[config.mk]
export PLATFORM = asap7
export DESIGN_NAME = trace_uart_tx
export DESIGN_NICKNAME = d
export VERILOG_FILES = /design/src/rtl/trace_uart_tx.sv
export SDC_FILE = /design/constraint.sdc
export NUM_CORES = 1
export LEC_CHECK = 0
export ABC_AREA = 1
export BUFFER_PORTS_ARGS = -buffer_cell BUFx2_ASAP7_75t_R
export CORE_ASPECT_RATIO = 0.6
export CORE_MARGIN = 1
export CORE_UTILIZATION = 55
export CORNER = TC
export DETAILED_ROUTE_END_ITERATION = 12
export HOLD_SLACK_MARGIN = 8.0
export PLACE_DENSITY = 0.83
export SLEW_MARGIN = 20
export SYNTH_ARGS = -nofsm -noshare
export SYNTH_HDL_FRONTEND = slang
export SYNTH_SLANG_ARGS = --single-unit
[constraint.sdc]
# times in ps, capacitances in fF
create_clock -name clk -period 500 [get_ports clk]
set_clock_uncertainty 10 [all_clocks]
set_input_delay 50 -clock clk [delete_from_list [all_inputs] [get_ports clk]]
set_output_delay 50 -clock clk [all_outputs]
set_load 2 [all_outputs]
[src/rtl/trace_uart_tx.sv]
// trace_uart_tx: captures changed trace words into a FIFO and sends each as A5 + 4 LS-first bytes over UART 8N1
module trace_uart_tx #(
  parameter int CLKS_PER_BIT = 868,
  parameter int DEPTH = 8
) (
  input  logic                     clk,
  input  logic                     reset,
  input  logic [31:0]              trace_in,
  input  logic                     trace_en,
  input  logic                     ovf_clr,
  output logic                     tx,
  output logic                     busy,
  output logic                     overflow,
  output logic [$clog2(DEPTH):0]   fifo_count
);
  localparam int AW = $clog2(DEPTH);
  localparam int BW = $clog2(CLKS_PER_BIT);
  typedef enum logic [1:0] {IDLE, START, DATA, STOP} state_t;
  state_t state_q;
  logic [31:0] last_word_q, tx_word_q;
  logic [31:0] mem_q [DEPTH];
  logic last_valid_q, overflow_q, overflow_d, tx_q;
  logic [AW-1:0] wr_ptr_q, rd_ptr_q;
  logic [AW:0] count_q, count_d;
  logic [BW-1:0] baud_q;
  logic [2:0] bit_idx_q, byte_idx_q;
  logic [7:0] shift_q;
  logic capture, full, push, pop, baud_end;
  assign capture = trace_en && (!last_valid_q || trace_in != last_word_q);
  assign full = count_q == (AW+1)'(DEPTH);
  assign push = capture && !full;
  assign pop = state_q == IDLE && count_q != '0;
  assign baud_end = baud_q == BW'(CLKS_PER_BIT - 1);
  assign count_d = count_q + (AW+1)'(push) - (AW+1)'(pop);
  assign overflow_d = (capture && full) ? 1'b1 : ovf_clr ? 1'b0 : overflow_q;
  assign tx = tx_q;
  assign busy = state_q != IDLE || count_q != '0;
  assign overflow = overflow_q;
  assign fifo_count = count_q;
  // remember the last captured word so only changes are queued, even when the push is dropped
  always_ff @(posedge clk or posedge reset) begin
    if (reset) begin
      last_valid_q <= 1'b0;
      last_word_q <= '0;
    end else if (capture) begin
      last_valid_q <= 1'b1;
      last_word_q <= trace_in;
    end
  end
  // FIFO storage needs no reset; only the pointers define what is valid
  always_ff @(posedge clk) begin
    if (push) mem_q[wr_ptr_q] <= trace_in;
  end
  // FIFO pointers, occupancy and the sticky drop flag
  always_ff @(posedge clk or posedge reset) begin
    if (reset) begin
      wr_ptr_q <= '0;
      rd_ptr_q <= '0;
      count_q <= '0;
      overflow_q <= 1'b0;
    end else begin
      wr_ptr_q <= wr_ptr_q + AW'(push);
      rd_ptr_q <= rd_ptr_q + AW'(pop);
      count_q <= count_d;
      overflow_q <= overflow_d;
    end
  end
  // packet serialiser: sync byte then the word LS byte first, each byte framed as start, 8 data, stop
  always_ff @(posedge clk or posedge reset) begin
    if (reset) begin
      state_q <= IDLE;
      baud_q <= '0;
      bit_idx_q <= '0;
      byte_idx_q <= '0;
      shift_q <= '0;
      tx_word_q <= '0;
      tx_q <= 1'b1;
    end else begin
      baud_q <= (state_q == IDLE || baud_end) ? '0 : baud_q + 1'b1;
      case (state_q)
        IDLE: if (pop) begin
          tx_word_q <= mem_q[rd_ptr_q];
          byte_idx_q <= '0;
          shift_q <= 8'hA5;
          tx_q <= 1'b0;
          state_q <= START;
        end
        START: if (baud_end) begin
          bit_idx_q <= '0;
          tx_q <= shift_q[0];
          state_q <= DATA;
        end
        DATA: if (baud_end) begin
          shift_q <= shift_q >> 1;
          if (bit_idx_q == 3'd7) begin
            tx_q <= 1'b1;
            state_q <= STOP;
          end else begin
            bit_idx_q <= bit_idx_q + 3'd1;
            tx_q <= shift_q[1];
          end
        end
        STOP: if (baud_end) begin
          if (byte_idx_q != 3'd4) begin
            byte_idx_q <= byte_idx_q + 3'd1;
            shift_q <= tx_word_q[{byte_idx_q[1:0], 3'b000} +: 8];
            tx_q <= 1'b0;
            state_q <= START;
          end else begin
            state_q <= IDLE;
          end
        end
        default: state_q <= IDLE;
      endcase
    end
  end
endmodule

; Word-level counts from Yosys, hierarchy flattened
; Memories as Yosys holds them, arrays and structs flattened. A register that Yosys moved wholly into a read port is not among the register bits.
; Index checks and enable logic that the tools add are counted.
[word_totals]
in_bits = 36
reg_bits = 71
mem_count = 1
elab_cells = 90
output_inout_bits = 7
ramBits = 256
[memory_table]
columns = name, depth, width, rd, rd_clocked_by_memory_dff, wr, line_no
row1 = mem_q, 8, 32, 1, 1, 1, 21  ; logic [31:0] mem_q [DEPTH];
[classes]
n_addsub = 7
eq_ne = 15
n_mux = 32
n_reduce_logical = 22
n_shift = 1
[op_table]
columns = cell, n
row1 = 8-bit two-way mux, 4
row2 = 32-bit != test, 1
row3 = 32-bit by 6-bit indexed part select with 8-bit output, 1
row4 = 8-bit case mux with 3 select lines, 1
row5 = 3-bit two-way mux, 6
row6 = 5-bit AND reduction, 3
row7 = 2-bit != test (second input constant), 7
row8 = 3-bit case mux with 2 select lines, 2
row9 = 1-bit two-way mux, 11
row10 = 10-bit by 1-bit adder with 10-bit output (second input constant), 1
row11 = 10-bit equality test (second input constant), 1
row12 = 10-bit two-way mux, 1
row13 = 2-bit two-way mux, 5
row14 = 2-bit case mux with 4 select lines, 1
row15 = 4-bit AND reduction, 2
row16 = 2-bit nonzero test, 4
row17 = 3-bit by 1-bit adder with 3-bit output, 2
row18 = 3-bit by 1-bit adder with 3-bit output (second input constant), 2
row19 = 4-bit by 1-bit adder with 4-bit output, 1
row20 = 2-bit equality test (second input constant), 2
row21 = 4-bit equality test (second input constant), 1
row22 = 1-bit logical AND, 4
row23 = 1-bit case mux with 4 select lines, 1
row24 = 4-bit nonzero test, 1
row25 = other kinds (9), 12

; Depth between registers and ports, before layout
; Gate-level depths: netlist of run 1.
[depth]
ltp_word = 6
mapped_depth = 15
ltp_nobuf = 13

; Worst setup path before layout of run 1
; Ideal clock, no wire load.
[synth_timing]
path_kind = input port to flip-flop
from = in trace_in[29]
to = reg count_q[2], in the netlist fifo_count[2]
arrival_time_ps = 372.2
n_path_buf = 1
path_stages = 14
path_slack_ps = 98.9
path_cell_list = BUFx4f -> XNOR2x1 -> INVx1 -> NAND3x1 -> NOR2x1 -> NAND3x1 -> OAI21x1 -> NOR2x2 -> NOR2x1 -> OR2x2 -> NAND2x1 -> FAx1 -> XOR2x2 -> XOR2x2
[synth_between]
elab_chain_cells = 6
[synth_lines]
columns = item, line_no
row1 = start: declaration, 8  ; input logic [31:0] trace_in,
row2 = 32-bit != test, 29  ; assign capture = trace_en && (!last_valid_q || trace_in != last_word_q);
row3 = 1-bit logical OR, 29
row4 = 1-bit logical AND, 29
row5 = 1-bit logical AND, 31  ; assign push = capture && !full;
row6 = 4-bit by 1-bit adder with 4-bit output, 34  ; assign count_d = count_q + (AW+1)'(push) - (AW+1)'(pop);
row7 = 4-bit by 1-bit subtractor with 4-bit output, 34
row8 = via count_d[2], 24  ; logic [AW:0] count_q, count_d;
row9 = end signal: assignment, 64  ; count_q <= count_d;
row10 = end: declaration, 24
; The timed path passes the listed nets, and every way through them passes these cells.
; A chain may end at the register's enable or synchronous reset.

; Worst setup path in the final report of run 1
[layout_timing]
from = reg last_word_q[16]
to = mem mem_q[2][15]
[layout_between]
elab_chain_cells = 6
[layout_lines]
columns = item, line_no
row1 = start: declaration, 20  ; logic [31:0] last_word_q, tx_word_q;
row2 = start signal: assignment, 47  ; last_word_q <= trace_in;
row3 = 32-bit != test, 29
row4 = 1-bit logical OR, 29
row5 = 1-bit logical AND, 29
row6 = 1-bit logical AND, 31
row7 = 1-bit two-way mux, 52  ; if (push) mem_q[wr_ptr_q] <= trace_in;
row8 = 1-bit two-way mux (implied by the code), 52
row9 = end: declaration, 21
; No other way between the ends.

==> out/metrics.csv, run 1 <==
stage,metric,value,unit
outcome,status,finished clean,
timing,setup slack after layout,49.4,ps
pwr,fraction of power consumed by sequential logic,46.2,%
routing,DRT antenna net count,0,
hold_path,hold crit path type,in -> reg,
logic_synthesis,synthesized area,263,µm²
clocking,CTS buffer count,18,
pwr,Psw,1.39,mW
logic_synthesis,flip-flop and latch count after synthesis,359,
worst_setup_path,worst-path maximum fanout,40,
global_routing,total grt overflow,0,
routing,total wire length,5000,µm
place,Place WS,64.6,ps
finish,final instance area,276,µm²
worst_setup_path,CP Capture Type,flop,
worst_setup_path,worst flop-to-flop path startpoint,last_word_q[16],
logic_synthesis,Synth top area share,28.4,%
floorplan,I/O pin total,43,
routing,drt drc,0,
pwr,Internal,2.53,mW
global_routing,global-route wire length before repair,7880,µm
floorplan,die area,572,µm²
pwr,Tot Pwr,3.92,mW
pwr,maximum vdd drop,9140,µV
clocking,Clock Latency Late Sink,95,ps
logic_synthesis,Mapped Cells,1799,
timing,TNS Setup,0,ps
logic_synthesis,synthesis warning total,1,
finish,"Net count, final",1957,
floorplan,die width,30.2,µm
logic_synthesis,Netlist cell types,38,
timing,minimum clock period,451,ps
floorplan,core area,472,µm²
finish,final core occ,58.6,%
place,Placed Cells,2007,
pwr,pwr dens,14200,mW/mm²
worst_setup_path,startpoint types,flop,
worst_setup_path,Critical R2R Capture,mem_q[2][15],
worst_setup_path,WS Path Type,reg -> reg,
worst_setup_path,Worst Setup EP,mem_q[2][15],
floorplan,Initial Utilization,55.7,%
place,hpwl dp,3240,µm
timing,crit share post-route,90.1,%
routing,initial drt markers,355,
timing,fmax,2220,MHz
run,Max Cap Violations,0,
logic_synthesis,"Avg Cell Area, Syn",0.146,µm²
floorplan,Rows,62,
finish,Layout Cells excl Fill,2087,
logic_synthesis,"Seq/Total Area, Yosys",43.3,%
pwr,Leak Pwr,218,nW
clocking,Clock transition at path regs,19,ps
routing,routed via count,16600,
timing,Pins Over Slew Limit,0,
worst_setup_path,Worst R2R Setup Slack,49,ps
timing,Hold WS,9.59,ps
pwr,sw frac,35.4,%
timing,final setup vio count,0,
floorplan,Chip Height,18.9,µm
timing,Worst Tran Pin Value,218,ps
place,placed cell area,265,µm²
logic_synthesis,Synth area leaders,"DFFHQNx1 (28%), DFFASRHQNx1 (15%), OAI21x1 (12%), AO21x1 (11%), NAND2x1 (6.8%)",
logic_synthesis,dominant cell type by area after synthesis,DFFHQNx1,
clocking,clock tree from TritonCTS,done,
clocking,Max clock buf depth,3,
place,GP Congestion,0.583,
finish,diode count,0,
timing,Worst slew margin,31.9,%
worst_setup_path,Worst Reg2Reg Path Length in Cells,12,
finish,Filler cells,2209,
finish,share of layout cells above drive strength 1,21.1,%
routing,via/cell ratio,7.95,
clocking,CTS Root Cell,BUFx8,
place,PortBufs,42,
pwr,Clk pwr share,15.1,%
routing,Detailed Routing Iterations Pass 1,4,
clocking,clock sinks,359,
worst_setup_path,worst path arrival time,522,ps
pwr,Gate power share,38.7,%
timing,RSZ-0062 raised after global routing,false,
clocking,Post-CTS Setup Inserts,0,
routing,Routed WL per cell,2.40,µm
clocking,CTS H-tree lvls,1,
global_routing,Total GRT Usage,10.5,%
worst_setup_path,CP required,572,ps
timing,final hold violations,0,
finish,Layout area overhead,5.21,%
global_routing,largest net degree at the start of global routing,131,
worst_setup_path,CP startpoint,last_word_q[16],
global_routing,vias in the first global route,15100,
[cell type report]
type	count	area [µm²]	area share [%]
Clock buffer	26	6.88	2.49
Clock inverter	5	0.729	0.264
Inverter	55	2.51	0.907
Multi-Input combinational cell	1236	131	47.2
Sequential cell	359	114	41.1
Tap cell	156	4.55	1.65
Tie cell	103	4.51	1.63
Timing Repair Buffer	147	13.1	4.74
[what timing repair did]
action,CTS,global route
hold buffers,47,2
hold endpoints to repair,241,2
resized for setup,0,0
[worst max-delay path, stage by stage, from the launching register on]
cell         delay (ps)
DFFASRHQNx1          67
XOR2x2               44
AND2x4               20
NAND2x1              13
NOR2x1               22
NAND3x1              17
OAI21x1              35
NOR2x2               24
NAND2x2              31
NOR2x2               22
BUFx10               34
NAND2x2              33
OAI21x1              15
[layout by cell type, fill, tap and decap left out, drive strengths merged, types with 2 or more instances in the layout]
cell type and instances:
OR3 4, XOR2 26, AND3 45, OAI21 264, OA211 2, NOR3 2, BUF 173, OA21 10
XNOR2 25, NAND2 317, DFFHQN 256, AO21 342, NOR2 91, OAI22 34, INV 59, AND2 42
AOI21 7, AO22 4, NAND3 5, DFFASRHQN 103, TIEHI 103, AO32 9
[cell usage after synthesis]
cell	number
AND2x2	41
AND2x4	1
AND3x1	45
AND4x1	1
AND5x1	1
AO21x1	342
AO22x1	4
AO32x1	9
AOI21x1	7
BUFx12f	14
BUFx2	77
BUFx3	16
BUFx4f	19
BUFx6f	22
DFFASRHQNx1	103
DFFHQNx1	256
FAx1	1
INVx1	54
INVx3	1
NAND2x1	203
NAND2x2	114
NAND3x1	5
NOR2x1	81
NOR2x2	10
NOR3x1	2
OA211x2	2
OA21x2	10
OA22x2	1
OAI21x1	264
OAI22x1	34
OR2x2	1
OR3x1	4
OR4x1	1
OR5x1	1
TIEHIx1	1
XNOR2x1	6
XNOR2x2	19
XOR2x2	26
[layer usage]
layer | GRT usage (%) | vias up | share of wire [%] | routed length (µm)
M1 | - | 6127 | - | -
M6 | 0 | 0 | 0 | 0
M5 | 0.979 | 0 | 1.3 | 63
M2 | 27.8 | 9361 | 40 | 1980
M7 | 0 | - | 0 | 0
M4 | 2.29 | 64 | 13 | 631
M3 | 20.1 | 1044 | 47 | 2330
[sequential cells by signal (all words and copies together) (netlist names)]
name and count:
last_word_q 32, shift_q 8, bit_idx_q 3, tx 1
fifo_count 4, rd_ptr_q 3, tx_word_q 32, overflow 1
byte_idx_q 3, last_valid_q 1, wr_ptr_q 3, mem_q 256
state_q 2, baud_q 10
[how the worst min path moves through the flow]
stage / startpoint / end / cells after the start
2_1_floorplan: ovf_clr / overflow / 1
6_report: trace_in[29] / mem_q[0][29] / 4
5_1_grt: trace_in[29] / last_word_q[29] / 3
4_1_cts: trace_in[2] / mem_q[4][2] / 4
3_5_place_dp: mem_q[2][29] / mem_q[2][29] / 1
3_3_place_gp: mem_q[2][14] / mem_q[2][14] / 1
[logic make-up (layout without fill, tap and decap cells)]
| logic type | Yosys count | count (layout) | synth area share (%) |
|---|---|---|---|
| compound gates | 673 | 673 | 26.4 |
| xor+xnor | 51 | 51 | 3.15 |
| fa+ha+maj | 1 | 1 | 0.0777 |
| buf+inv | 203 | 233 | 7.06 |
| other cells | 1 | 103 | 0.0166 |
| flops | 359 | 359 | 43.3 |
| simple gates | 511 | 511 | 20.0 |
[power groups by stage]
| stage | Sequential [mW] | Combinational (mW) | Clock (mW) |
|---|---|---|---|
| floorplan | 1.80 | 1.40 | 0 |
| global placement | 1.83 | 1.48 | 0 |
| detailed placement | 1.84 | 1.51 | 0 |
| CTS | 1.81 | 1.51 | 0.591 |
| global route | 1.83 | 1.59 | 0.615 |
| finish | 1.81 | 1.52 | 0.592 |
Note: power is estimated with default switching activity, not from simulation.
==> inputs of run 2 (changes only) <==
--- a/config.mk
+++ b/config.mk
@@ -11,8 +11,10 @@
 export CORE_MARGIN = 1
 export CORE_UTILIZATION = 55
 export CORNER = TC
+export CTS_BUF_LIST = BUFx8_ASAP7_75t_R BUFx16f_ASAP7_75t_R
 export DETAILED_ROUTE_END_ITERATION = 12
 export HOLD_SLACK_MARGIN = 8.0
+export MAX_ROUTING_LAYER = M5
 export PLACE_DENSITY = 0.83
 export SLEW_MARGIN = 20
 export SYNTH_ARGS = -nofsm -noshare
==> run 2 against run 1 <==
Against the previous run: global-route usage rose by 3.3 points; largest power group unchanged; power fell by 0.48%; sequential share of layout area barely moved.
==> out/metrics.csv, run 2 (same netlist as run 1, synthesis figures left out) <==
stage,metric,value,unit,change
outcome,status,finished clean,,
worst_setup_path,worst path arrival time,535,ps,+13 ps
global_routing,Total GRT Usage,13.8,%,+3.3 points
pwr,Tot Pwr,3.91,mW,-0.48%
finish,"commonest non-fill, non-tap cells in the layout","AO21x1 (342), OAI21x1 (264), DFFHQNx1 (256), NAND2x1 (203), NAND2x2 (114)",,
worst_setup_path,worst-path maximum fanout,20,,-50%
worst_setup_path,WP buf/inv,1,,unchanged
finish,diode count,0,,unchanged
finish,flip-flop count of the largest register after layout,256,,unchanged
worst_setup_path,Worst Reg2Reg Path Length in Cells,12,,unchanged
floorplan,die area,572,µm²,unchanged
timing,Worst slew margin,34.0,%,+2.1 points
routing,Top Metal Used,M5,,
timing,crit share post-route,92.9,%,+2.8 points
routing,total wire length,5060,µm,+1.2%
timing,RSZ-0062 raised after global routing,false,,
floorplan,Chip Height,18.9,µm,unchanged
place,hpwl dp,3290,µm,+1.4%
routing,DRT antenna net count,0,,unchanged
global_routing,vias in the first global route,14900,,-1.4%
clocking,clock tree from TritonCTS,done,,
global_routing,global-route wire length before repair,7940,µm,+0.76%
worst_setup_path,CP startpoint,last_word_q[18],,
worst_setup_path,Worst R2R Setup Slack,35,ps,-14 ps
floorplan,Initial Utilization,55.7,%,unchanged
pwr,pwr dens,14100,mW/mm²,-0.37%
worst_setup_path,CP required,570,ps,about the same
hold_path,hold path depth,3,,-1
clocking,clock sinks,359,,unchanged
timing,final setup vio count,0,,unchanged
worst_setup_path,startpoint types,flop,,
clocking,cts repair resizes,0,,unchanged
routing,drt drc,0,,unchanged
global_routing,largest net degree at the start of global routing,131,,unchanged
place,PortBufs,42,,unchanged
clocking,CTS H-tree lvls,1,,unchanged
pwr,Leak Pwr,218,nW,about the same
worst_setup_path,CP Depth,12,,unchanged
worst_setup_path,worst flop-to-flop path startpoint,last_word_q[18],,
routing,DR WL M4,625,µm,-0.95%
pwr,maximum vdd drop,5960,µV,-35%
clocking,Max clock buf depth,3,,unchanged
worst_setup_path,critical path cell sequence,"XNOR2x2, NOR2x1, NAND2x1, NOR2x1, NAND2x1, OAI21x1, NOR2x2, NAND2x2, NOR2x2, BUFx6f, NAND2x2, OAI21x1",,
finish,Layout area overhead,5.09,%,
finish,share of layout cells above drive strength 1,21.0,%,-0.074 points
floorplan,core area,472,µm²,unchanged
floorplan,I/O pin total,43,,unchanged
routing,M3 wire len,2360,µm,+1.4%
finish,"Net count, final",1958,,+0.051%
timing,minimum clock period,465,ps,+14.1 ps
routing,Detailed Routing Iterations Pass 1,4,,unchanged
routing,via/cell ratio,7.89,,-0.77%
floorplan,Rows,62,,unchanged
worst_setup_path,WS Path Type,reg -> reg,,
hold_path,hold_sp,trace_in[31],,
worst_setup_path,Max stage delay on crit path,65,ps,about the same
finish,Filler cells,2259,,+2.3%
timing,fmax,2150,MHz,-3.0%
clocking,Clock Latency Late Sink,91,ps,-4 ps
clocking,CTS buffer count,18,,unchanged
place,GP Congestion,0.613,,+5.1%
global_routing,total grt overflow,0,,unchanged
worst_setup_path,Critical R2R Capture,mem_q[0][18],,
finish,largest registers,"mem_q: 256 flops, last_word_q: 32 flops, tx_word_q: 32 flops",,
routing,initial drt markers,328,,-7.6%
finish,"Most flops, register",mem_q,,
routing,wire length on M2,2010,µm,+1.6%
routing,routed via count,16500,,-0.67%
worst_setup_path,CP Capture Type,flop,,
floorplan,die width,30.2,µm,unchanged
hold_path,hold crit path type,in -> reg,,
timing,Pins Over Slew Limit,0,,unchanged
finish,"commonest non-fill, non-tap cell in the layout",AO21x1,,
worst_setup_path,Crit-path slowest cell,DFFASRHQNx1,,
timing,Worst Tran Pin Value,211,ps,-6.58 ps
clocking,CTS Root Cell,BUFx8,,
routing,Routed WL per cell,2.42,µm,+1.1%
worst_setup_path,Worst Setup EP,mem_q[0][18],,
timing,TNS Setup,0,ps,unchanged
timing,final hold violations,0,,unchanged
clocking,Clock transition at path regs,19,ps,about the same
timing,Hold WS,11.9,ps,+2.32 ps
worst_setup_path,"CP delay by family, top",simple AND/OR/NAND/NOR gates,,
run,Max Cap Violations,0,,unchanged
-- run 2: timing repair --
| item | 4_1_cts | 5_1_grt |
|---|---|---|
| hold endpoints to repair | 145 | 3 |
| hold buffers | 43 | 3 |
| setup buffers | 0 | 0 |
-- run 2: how the worst min path moves through the flow --
stage | to
floorplan | overflow
global route | last_word_q[5]
CTS | last_word_q[4]
finish | last_word_q[31]
global placement | mem_q[4][14]
detailed placement | mem_q[6][5]
-- run 2: worst register-to-register path, stage by stage, from the launching register on --
cell and delay (ps):
DFFASRHQNx1 65, XNOR2x2 40, NOR2x1 15, NAND2x1 20
NOR2x1 21, NAND2x1 19, OAI21x1 46, NOR2x2 31
NAND2x2 33, NOR2x2 54, BUFx6f 49, NAND2x2 39
OAI21x1 13
-- run 2: where the power goes --
| group | internal (mW) | switching [mW] | total [mW] |
|---|---|---|---|
| clock | 0.270 | 0.296 | 0.566 |
| combinational | 0.735 | 0.790 | 1.53 |
| sequential | 1.50 | 0.312 | 1.81 |
| total | 2.51 | 1.40 | 3.91 |
-- run 2: final cells by class --
type	instances	area, µm²	share of cell area [%]
multi-input cells	1236	131	47.3
flip-flops and latches	359	114	41.2
well taps	156	4.55	1.65
inverters	55	2.51	0.908
repair buffers	148	13.4	4.86
tie cells	103	4.51	1.63
clock buffers	21	6.15	2.23
clock inverters	11	0.846	0.306
-- run 2: routing by layer --
metal / vias up / global-route usage, %
M7: - / -
M6: 0 / -
M5: 0 / 0.859
M4: 70 / 2.13
M3: 1021 / 20.3
M2: 9264 / 28.3
M1: 6129 / -
-- run 2: through the flow --
step | util (%) | setup slack (ps) | area, µm² | instances
after floorplan | - | 47.3 | 267 | 1901
after CTS | 58.5 | 39.4 | 276 | 2086
after detailed placement | 56.3 | 45.1 | 266 | 2011
final | 58.5 | 35.4 | 276 | 2089
after global routing | 58.5 | 19.6 | 276 | 2089
after global placement | 56.3 | 47.7 | 266 | 2011
==> inputs of run 3 (changes only) <==
--- a/config.mk
+++ b/config.mk
@@ -9,13 +9,13 @@
 export BUFFER_PORTS_ARGS = -buffer_cell BUFx2_ASAP7_75t_R
 export CORE_ASPECT_RATIO = 0.6
 export CORE_MARGIN = 1
-export CORE_UTILIZATION = 55
+export CORE_UTILIZATION = 40
 export CORNER = TC
 export CTS_BUF_LIST = BUFx8_ASAP7_75t_R BUFx16f_ASAP7_75t_R
 export DETAILED_ROUTE_END_ITERATION = 12
 export HOLD_SLACK_MARGIN = 8.0
 export MAX_ROUTING_LAYER = M5
-export PLACE_DENSITY = 0.83
+export PLACE_DENSITY = 0.66
 export SLEW_MARGIN = 20
 export SYNTH_ARGS = -nofsm -noshare
 export SYNTH_HDL_FRONTEND = slang
==> run 3 against run 2 <==
Against the previous run: first-iteration DRC count up 7.9%; die area up 34%; clock power up 2%; design area rose by 0.92%; non-clock buffer count is 9 higher; final cell count increased by 1.7%; via count is 0.55% lower; hold slack worse by 2.5 ps; combinational power about the same; sequential cell count unchanged.
==> out/metrics.csv, run 3 (same netlist as run 1, synthesis figures left out) <==
stage,metric,value,unit,change
hold_path,hold_sp,trace_in[31],,
routing,Routed WL per cell,2.50,µm,+3.3%
worst_setup_path,WS Path Type,reg -> reg,,
clocking,CTS Root Cell,BUFx8,,
clocking,clock sinks,359,,unchanged
finish,"commonest non-fill, non-tap cell in the layout",AO21x1,,
floorplan,core area,651,µm²,+38%
finish,Layout Cells excl Fill,2125,,+1.7%
routing,drt drc,0,,unchanged
finish,share of layout cells above drive strength 1,21.4,%,+0.37 points
floorplan,I/O pin total,43,,unchanged
global_routing,total grt overflow,0,,unchanged
pwr,Leak Pwr,221,nW,+1.4%
finish,flip-flop count of the largest register after layout,256,,unchanged
timing,minimum clock period,452,ps,-12.3 ps
timing,TNS Setup,0,ps,unchanged
worst_setup_path,worst-path maximum fanout,4,,-80%
finish,"Most flops, register",mem_q,,
routing,initial drt markers,354,,+7.9%
timing,final hold violations,0,,unchanged
routing,routed via count,16400,,-0.55%
run,Max Cap Violations,0,,unchanged
clocking,CTS H-tree lvls,1,,unchanged
timing,RSZ-0062 raised after global routing,false,,
hold_path,hold crit path type,in -> reg,,
global_routing,vias in the first global route,14500,,-2.3%
finish,Filler cells,3011,,+33%
finish,"commonest non-fill, non-tap cells in the layout","AO21x1 (342), OAI21x1 (264), DFFHQNx1 (256), NAND2x1 (203), NAND2x2 (114)",,
routing,DRT antenna net count,0,,unchanged
floorplan,Rows,73,,+18%
finish,"Net count, final",1967,,+0.46%
worst_setup_path,CP Capture Type,flop,,
place,PortBufs,42,,unchanged
clocking,hold buffers post-CTS,33,,-23%
routing,Detailed Routing Iterations Pass 1,4,,unchanged
worst_setup_path,Worst Reg2Reg Path Length in Cells,13,,+1
floorplan,Chip Height,21.9,µm,+15%
global_routing,global-route wire length before repair,8170,µm,+2.9%
timing,Worst Tran Pin Value,224,ps,+12.9 ps
clocking,cts repair resizes,0,,unchanged
clocking,Clock transition at path regs,21,ps,about the same
worst_setup_path,Worst R2R Setup Slack,48,ps,+12 ps
hold_path,Worst Hold End,mem_q[7][31],,
finish,largest registers,"mem_q: 256 flops, last_word_q: 32 flops, tx_word_q: 32 flops",,
floorplan,die area,767,µm²,+34%
finish,final core occ,42.8,%,-16 points
finish,diode count,0,,unchanged
floorplan,Initial Utilization,40.3,%,-15 points
floorplan,die width,35.1,µm,+16%
worst_setup_path,Critical R2R Capture,fifo_count[2],,
place,hpwl dp,3560,µm,+8.2%
timing,Pins Over Slew Limit,0,,unchanged
place,Placed Cells,2054,,+2.1%
worst_setup_path,worst flop-to-flop path startpoint,last_word_q[18],,
clocking,Clock Latency Late Sink,92,ps,about the same
timing,fmax,2210,MHz,+2.7%
clocking,CTS buffer count,18,,unchanged
pwr,maximum vdd drop,4390,µV,-26%
finish,Layout area overhead,6.06,%,
clocking,Max clock buf depth,3,,unchanged
worst_setup_path,worst path arrival time,510,ps,-26 ps
timing,Worst slew margin,29.9,%,-4.0 points
routing,via/cell ratio,7.71,,-2.2%
timing,crit share post-route,90.5,%,-2.5 points
outcome,status,finished clean,,
routing,total wire length,5320,µm,+5.1%
pwr,pwr dens,14100,mW/mm²,about the same
place,GP Congestion,0.605,,-1.2%
timing,final setup vio count,0,,unchanged
clocking,clock tree from TritonCTS,done,,
clocking,Post-CTS Setup Inserts,0,,unchanged
global_routing,largest net degree at the start of global routing,131,,unchanged
global_routing,Total GRT Usage,10.8,%,-3.0 points
worst_setup_path,startpoint types,flop,,
worst_setup_path,CP required,557,ps,-13 ps
hold_path,hold path depth,4,,+1
## run 3: cell type report
class / count / area (µm²) / share of cell area (%)
sequential: 359 / 114 / 40.8
tap: 183 / 5.34 / 1.91
clock buffer: 24 / 6.68 / 2.40
multi-input combinational: 1236 / 131 / 46.8
inverter: 55 / 2.51 / 0.900
clock inverter: 8 / 0.744 / 0.267
tie: 103 / 4.51 / 1.62
timing repair buffer: 157 / 14.7 / 5.29
## run 3: report_power, final
group | internal [mW] | total [mW] | switching (mW)
combinational | 0.756 | 1.55 | 0.794
sequential | 1.50 | 1.81 | 0.309
clock | 0.286 | 0.580 | 0.293
total | 2.55 | 3.94 | 1.40
## run 3: worst max-delay path by stage
stage,end,cells past startpoint,slack [ps],start
floorplan,tx,1,47,reset
CTS,fifo_count[2],13,45,last_word_q[18]
detailed placement,fifo_count[2],14,56,trace_in[18]
global placement,fifo_count[2],14,56,trace_in[18]
global route,fifo_count[2],13,29,last_word_q[18]
finish,fifo_count[2],13,48,last_word_q[18]
## run 3: metal layers
metal  global-route usage [%]  wire length, µm  vias up
M7                          -                0        -
M4                       1.76              491       62
M3                       14.9             2340      816
M6                          -                0        0
M1                          -                -     6150
M2                       23.2             2430     9366
M5                      0.714               58        0
## run 3: critical path, cell delays in order (launching register included)
cell	delay (ps)
DFFASRHQNx1	67
XNOR2x2	35
NOR2x1	13
NAND2x1	31
NOR2x1	24
NAND2x1	26
OAI21x1	29
NOR2x2	22
NOR2x1	24
OR2x2	32
NAND2x1	18
FAx1	25
XOR2x2	32
XOR2x2	32
## run 3: stage by stage
stage	total power [mW]	instance area [µm²]	hold WS, ps	setup WS [ps]
after CTS	3.93	278	9.00	45.1
after floorplan	3.20	267	35.7	47.3
after detailed placement	3.37	268	40.8	55.7
after global placement	3.34	268	40.4	56.2
final	3.94	279	9.43	47.7
after global routing	4.07	279	8.22	29.1
